[config.mk]
export PLATFORM = asap7
export DESIGN_NAME = afisaj_numarator
export DESIGN_NICKNAME = d
export VERILOG_FILES = /design/src/rtl/afisaj_numarator.sv
export SDC_FILE = /design/constraint.sdc
export NUM_CORES = 1
export LEC_CHECK = 0
export ABC_AREA = 1
export ABC_CLOCK_PERIOD_IN_PS = 340
export BUFFER_PORTS_ARGS = -buffer_cell BUFx2_ASAP7_75t_R
export CAP_MARGIN = 30
export CORE_MARGIN = 1
export CORE_UTILIZATION = 30
export CORNER = TC
export CTS_CLUSTER_DIAMETER = 25
export DETAILED_ROUTE_END_ITERATION = 8
export PLACE_DENSITY_LB_ADDON = 0.3
export REMOVE_ABC_BUFFERS = 1
export SLEW_MARGIN = 30
export SYNTH_ARGS = -nofsm -noshare
export SYNTH_HDL_FRONTEND = slang
export SYNTH_SLANG_ARGS = --single-unit
[constraint.sdc]
# times in ps, capacitances in fF
create_clock -name ck -period 340 [get_ports ck]
set_input_delay 34 -clock ck [delete_from_list [all_inputs] [get_ports ck]]
set_output_delay 34 -clock ck [all_outputs]
set_load 10 [all_outputs]
[src/rtl/afisaj_numarator.sv]
// afisaj_numarator: double-dabble binary-to-BCD converter driving a 2-digit multiplexed 7-segment display
// Optional leading-zero blanking of the tens digit: AFISAJ_BLANK_ZERO_EN
module afisaj_numarator #(
    parameter int W           = 5,
    parameter int REFRESH_DIV = 1024
) (
    input  logic         ck,
    input  logic         reset,
    input  logic [W-1:0] in,
    output logic [6:0]   seg,
    output logic [1:0]   an,
    output logic         busy
);
    localparam int CW = $clog2(W + 1);
    localparam int RW = $clog2(REFRESH_DIV);
    typedef enum logic [1:0] {IDLE, CONV, DONE} state_t;
    state_t state, state_nx;
    logic [W-1:0]  last, last_nx, shreg, shreg_nx;
    logic [7:0]    bcd, bcd_nx, adj;
    logic [CW-1:0] cnt, cnt_nx;
    logic [3:0]    units, units_nx, tens, tens_nx, digit;
    logic [RW-1:0] rc;
    logic          sel;
    function automatic logic [6:0] dec(input logic [3:0] d);
        case (d)
            4'd0:    dec = 7'b1000000;
            4'd1:    dec = 7'b1111001;
            4'd2:    dec = 7'b0100100;
            4'd3:    dec = 7'b0110000;
            4'd4:    dec = 7'b0011001;
            4'd5:    dec = 7'b0010010;
            4'd6:    dec = 7'b0000010;
            4'd7:    dec = 7'b1111000;
            4'd8:    dec = 7'b0000000;
            4'd9:    dec = 7'b0010000;
            default: dec = 7'b1111111;
        endcase
    endfunction
    always_ff @(posedge ck or negedge reset) begin
        if (!reset) begin
            state <= IDLE;
            last  <= '0;
            shreg <= '0;
            bcd   <= '0;
            cnt   <= '0;
            units <= '0;
            tens  <= '0;
        end else begin
            state <= state_nx;
            last  <= last_nx;
            shreg <= shreg_nx;
            bcd   <= bcd_nx;
            cnt   <= cnt_nx;
            units <= units_nx;
            tens  <= tens_nx;
        end
    end
    // add-3 correction is applied before each shift, so no final fix-up is needed
    assign adj = {bcd[7:4] >= 4'd5 ? bcd[7:4] + 4'd3 : bcd[7:4],
                  bcd[3:0] >= 4'd5 ? bcd[3:0] + 4'd3 : bcd[3:0]};
    always_comb begin
        state_nx = state;
        last_nx  = last;
        shreg_nx = shreg;
        bcd_nx   = bcd;
        cnt_nx   = cnt;
        units_nx = units;
        tens_nx  = tens;
        case (state)
            IDLE: if (in != last) begin
                last_nx  = in;
                shreg_nx = in;
                bcd_nx   = '0;
                cnt_nx   = '0;
                state_nx = CONV;
            end
            CONV: begin
                {bcd_nx, shreg_nx} = {adj, shreg} << 1;
                cnt_nx = cnt + CW'(1);
                if (cnt == CW'(W - 1)) state_nx = DONE;
            end
            DONE: begin
                units_nx = bcd[3:0];
                tens_nx  = bcd[7:4];
                state_nx = IDLE;
            end
            default: state_nx = IDLE;
        endcase
    end
    always_ff @(posedge ck or negedge reset) begin
        if (!reset) begin
            rc  <= '0;
            sel <= 1'b0;
        end else if (rc == RW'(REFRESH_DIV - 1)) begin
            rc  <= '0;
            sel <= ~sel;
        end else begin
            rc <= rc + RW'(1);
        end
    end
    assign busy  = state != IDLE;
    assign digit = sel ? tens : units;
    assign an    = sel ? 2'b01 : 2'b10;
`ifdef AFISAJ_BLANK_ZERO_EN
    assign seg = (sel && tens == 4'd0) ? 7'b1111111 : dec(digit);
`else
    assign seg = dec(digit);
`endif
endmodule

* Yosys cells after proc, flatten, opt, wreduce, memory -nomap -nowiden
Memory sizes are Yosys's and may differ from the RTL's. Index checks and enable logic that the tools add are counted. Widths: inputs -> output; s select.
Storage, ports and cells: register bits 42, ROM bits 112, bits of input ports 7, output and inout port bits 10, logic and storage cells 44, memories kept 1
Memories:
- (name not given) | words 16, width 7, read ports 1, clocked after memory_dff 0, wr ports 0, RTL line 25 | case (d)
Operators by class: add/subtract/negate cells 4, order comparisons 2, equal/unequal tests 7, muxes and demuxes 14, bitwise logic cells 1, reduce and logical (&&, ||, !) cells 6
Operators with widths (count):
- $pmux 8 s2 | 1
- $add 10x1->10 const B | 1
- $eq 10x10->1 const B | 1
- $mux 10 | 1
- $pmux 5 s2 | 1
- $ge 4x3->1 const B | 2
- $mux 4 | 2
- $mux 8 | 1
- $mux 2 | 3
- $mux 3 | 2
- $pmux 3 s2 | 1
- $reduce_and 2->1 | 3
- $mux 5 | 1
- $ne 5x5->1 | 1
- $add 4x2->4 const B | 1
- $ne 2x2->1 const B | 2
- $pmux 2 s2 | 1
- $reduce_bool 2->1 | 2
- $add 3x1->3 const B | 1
- $add 3x2->3 const B | 1
- $eq 3x3->1 const B | 1
- $eq 2x1->1 const B | 1
- $eq 2x2->1 const B | 1
- $logic_not 2->1 | 1
- $not 1->1 | 1

* Logic depth before layout (Yosys ltp)
word-level depth 3, gate-level depth with buffers 8, depth with buffers taken out 8

* Least setup slack after synthesis
Ideal clock, no wire load.
path kind flip-flop to output port, from register sel, to output seg[1], arrival time 305.9 ps, data required time 306.0 ps, path slack 0.1 ps, stages on the path, launching flop included 8, path buffers 1, cell sequence DFFASRHQNx1 -> BUFx4f -> NAND2x1 -> OAI21x1 -> INVx1 -> NAND2x1 -> AND2x4 -> AO21x1
On the way: cells in the longest elaborated chain, start to end 2
Ends and longest elaborated chain:
- from (decl) | RTL line 23 | logic sel;
- from (signal assigned) | RTL line 96 | sel <= ~sel;
- $mux 4 | RTL line 102 | assign digit = sel ? tens : units;
- $mem_v2 16x7
- to (decl) | RTL line 10 | output logic [6:0] seg,
No other way between the ends.

* Final worst setup path
from register sel, to output seg[3]
Same word-level chain as after synthesis.

==> flow_summary.json <==
{
  "maxSlewViolCount": 0,
  "synth.distinct_cells": 27,
  "finalInstanceArea_um2": 42.57,
  "clkLatencyLatePin_ps": 56,
  "synth_top_cell_area_share_pct": 45.03,
  "cellLeakagePower_nw": 30.01,
  "synth_area_leader_cell": "DFFASRHQNx1",
  "diodes": 0,
  "start_util_pct": 31.09,
  "grt_pass1_wl_um": 896,
  "grt_max_degree": 43,
  "rows": 39,
  "syn_area_per_cell_um2": 0.1467,
  "wirelength_um": 525,
  "dp_hpwl_um": 372.8,
  "die_y_um": 12.86,
  "layout-drive-gt1-share_pct": 25.16,
  "synth_area_leaders": "DFFASRHQNx1, OAI21x1, NAND2x1",
  "ant_nets": 0,
  "chipWidth_um": 12.86,
  "ys_seq_elements": 42,
  "grt_pass1_vias": 2003,
  "area_delta_synth_final_pct": 20.41,
  "first_pass_iters": 2,
  "cp-start-kind": "register",
  "cp-endpoint": "seg[3]",
  "rsz0062_at_grt": "yes",
  "slowest_stage": "DFFASRHQNx1",
  "hold_viol_final": 0,
  "regToRegSetupSlack_ps": 78,
  "status": "complete, no violations",
  "finalNonFillerCells": 384,
  "setup_viol": 0,
  "port_buffers": 16,
  "yosys.cell_count.top_type": "DFFASRHQNx1",
  "routed_via_density": 5.516,
  "r2r-start": "last[3]",
  "clkSinkCount": 42,
  "end_kind": "output pin",
  "h-tree-depth": 2,
  "place_area_um2": 39.69,
  "overflow": 0,
  "slew_headroom_pct": 37.12,
  "worstPathArrival_ps": 302,
  "ir_drop_mv": 14.57,
  "tightest_slew_ps": 201.2,
  "wl_per_cell_um": 1.367,
  "synth-main-ff-cell": "DFFASRHQNx1",
  "hold_path.class": "primary input to register",
  "worst_r2r_endpoint": "cnt[1]",
  "synth_commonest_cells": "DFFASRHQNx1, OAI21x1, NAND2x1, NOR2x1, INVx1",
  "route.detailed.drc": 0,
  "max_stage_delay_ps": 82,
  "cp_max_fo": 5,
  "place.gp.congestion": 0.5039,
  "drt_iter0_drc": 39,
  "ioPinCount": 17,
  "coreArea_um2": 113.7,
  "min_period_ps": 336.2,
  "cp.required_ps": 306,
  "path_clk_slew_ps": 25,
  "powerDensity_nw_per_um2": 19540,
  "yosys_warnings": 1,
  "cts_root_buf": "BUFx4",
  "cts_buffers": 5,
  "period_share_pct": 98.88,
  "fin_skew_ps": 3.419,
  "mappedNetlistArea_um2": 35.36,
  "ys_seq_area_share_pct": 45.03,
  "cts_tree": "built",
  "path_cells": "NAND2x1 -> OAI21x1 -> INVx2 -> BUFx6f -> NAND2x1 -> AO21x1 -> OAI21x1 -> BUFx6f",
  "cts_hold_buf": 0,
  "maxCapViolations": 0,
  "critPathKind": "register to output pin",
  "fin_nets": 312,
  "vias": 2118,
  "clockBufferDepth": 2,
  "crit_start": "sel",
  "grt.total_usage_pct": 4.055,
  "async_flop_share_pct": 100.0,
  "fmax_mhz": 2975,
  "p_total_uw": 831.7,
  "dp.cells": 366,
  "syn_inst": 241,
  "reg2reg_depth": 6,
  "dieArea_um2": 165.3
}
## cell families after synthesis
| family | count (synthesis) | share of synthesized area, % |
|---|---|---|
| flip-flops | 42 | 45.03 |
| XOR/XNOR | 15 | 6.887 |
| AO/OA/AOI/OAI | 67 | 20.16 |
| AND/OR/NAND/NOR | 79 | 21.48 |
| other | 1 | 0.1237 |
| buffers and inverters | 37 | 6.309 |
## placed cells by master, fill, tap and decap left out, drive strengths merged
| cell type | synthesis | final |
|---|---|---|
| AND2 | 12 | 12 |
| AND3 | 4 | 4 |
| AO21 | 21 | 21 |
| AOI21 | 3 | 3 |
| BUF | 11 | 34 |
| DFFASRHQN | 42 | 42 |
| INV | 26 | 27 |
| NAND2 | 27 | 27 |
| NAND3 | 6 | 6 |
| NOR2 | 25 | 25 |
| NOR3 | 1 | 1 |
| OA21 | 5 | 5 |
| OAI21 | 38 | 38 |
| OR3 | 4 | 4 |
| TIEHI | 1 | 42 |
| XNOR2 | 3 | 3 |
| XOR2 | 12 | 12 |
## routing by layer
layer / global-route usage (%) / routed length, µm
M2: 9.243 / 224
M3: 8.126 / 259
M4: 1.498 / 33
M5: 0.9481 / 8
M6: 0 / 0
M7: 0 / 0
## report_power, final
part / switching [mW] / internal [mW] / total, mW
clock: 0.0490 / 0.0524 / 0.101
combinational: 0.295 / 0.200 / 0.495
sequential: 0.0498 / 0.186 / 0.236
## critical path: cells and delay by family, from the launching register on
family | cells | cell delay, ps
flip-flops | 1 | 82
buffers and inverters | 3 | 64
AO/OA/AOI/OAI | 3 | 62
AND/OR/NAND/NOR | 2 | 36
## per-stage QoR
stage	setup WS [ps]	hold slack [ps]	TNS (ps)	utilization, %
6_report	3.820	1.441	0	37.44
5_1_grt	-6.197	0.3282	-36.15	37.44
4_1_cts	0.5396	1.032	0	36.68
3_5_place_dp	10.70	52.59	0	34.90
3_3_place_gp	16.22	52.28	0	34.90
2_1_floorplan	-41.10	12.84	-238.3	-
## layout make-up
class | count | area, µm²
timing repair buffer | 27 | 2.814
multi-input combinational | 161 | 17.45
clock inverter | 1 | 0.07290
sequential | 42 | 15.92
fill | 570 | 71.15
inverter | 26 | 1.283
clock buffer | 7 | 0.9185
tie | 42 | 1.837
tap | 78 | 2.274
## how the worst min path moves through the flow
stage	startpoint	end	slack (ps)	cells past startpoint
after floorplan	reset	bcd[0]	13	0
after global placement	rc[0]	rc[0]	52	0
after detailed placement	rc[0]	rc[0]	53	0
after CTS	in[2]	last[2]	1	3
after global routing	in[2]	last[2]	0.3	3
final	in[2]	last[2]	1	3
## registers in the layout, summed over array words and instances (netlist names)
signal and cells:
rc 10, bcd 8, last 5, shreg 5, tens 4, units 4
cnt 3, state 2, sel 1
## repair_timing
action / in CTS / in global routing
pin swaps: 3 / 7
endpoints found under the setup margin: 7 / 7
setup buffers: 7 / 3
resized for setup: 16 / 14
(Power assumes the default switching activity.)
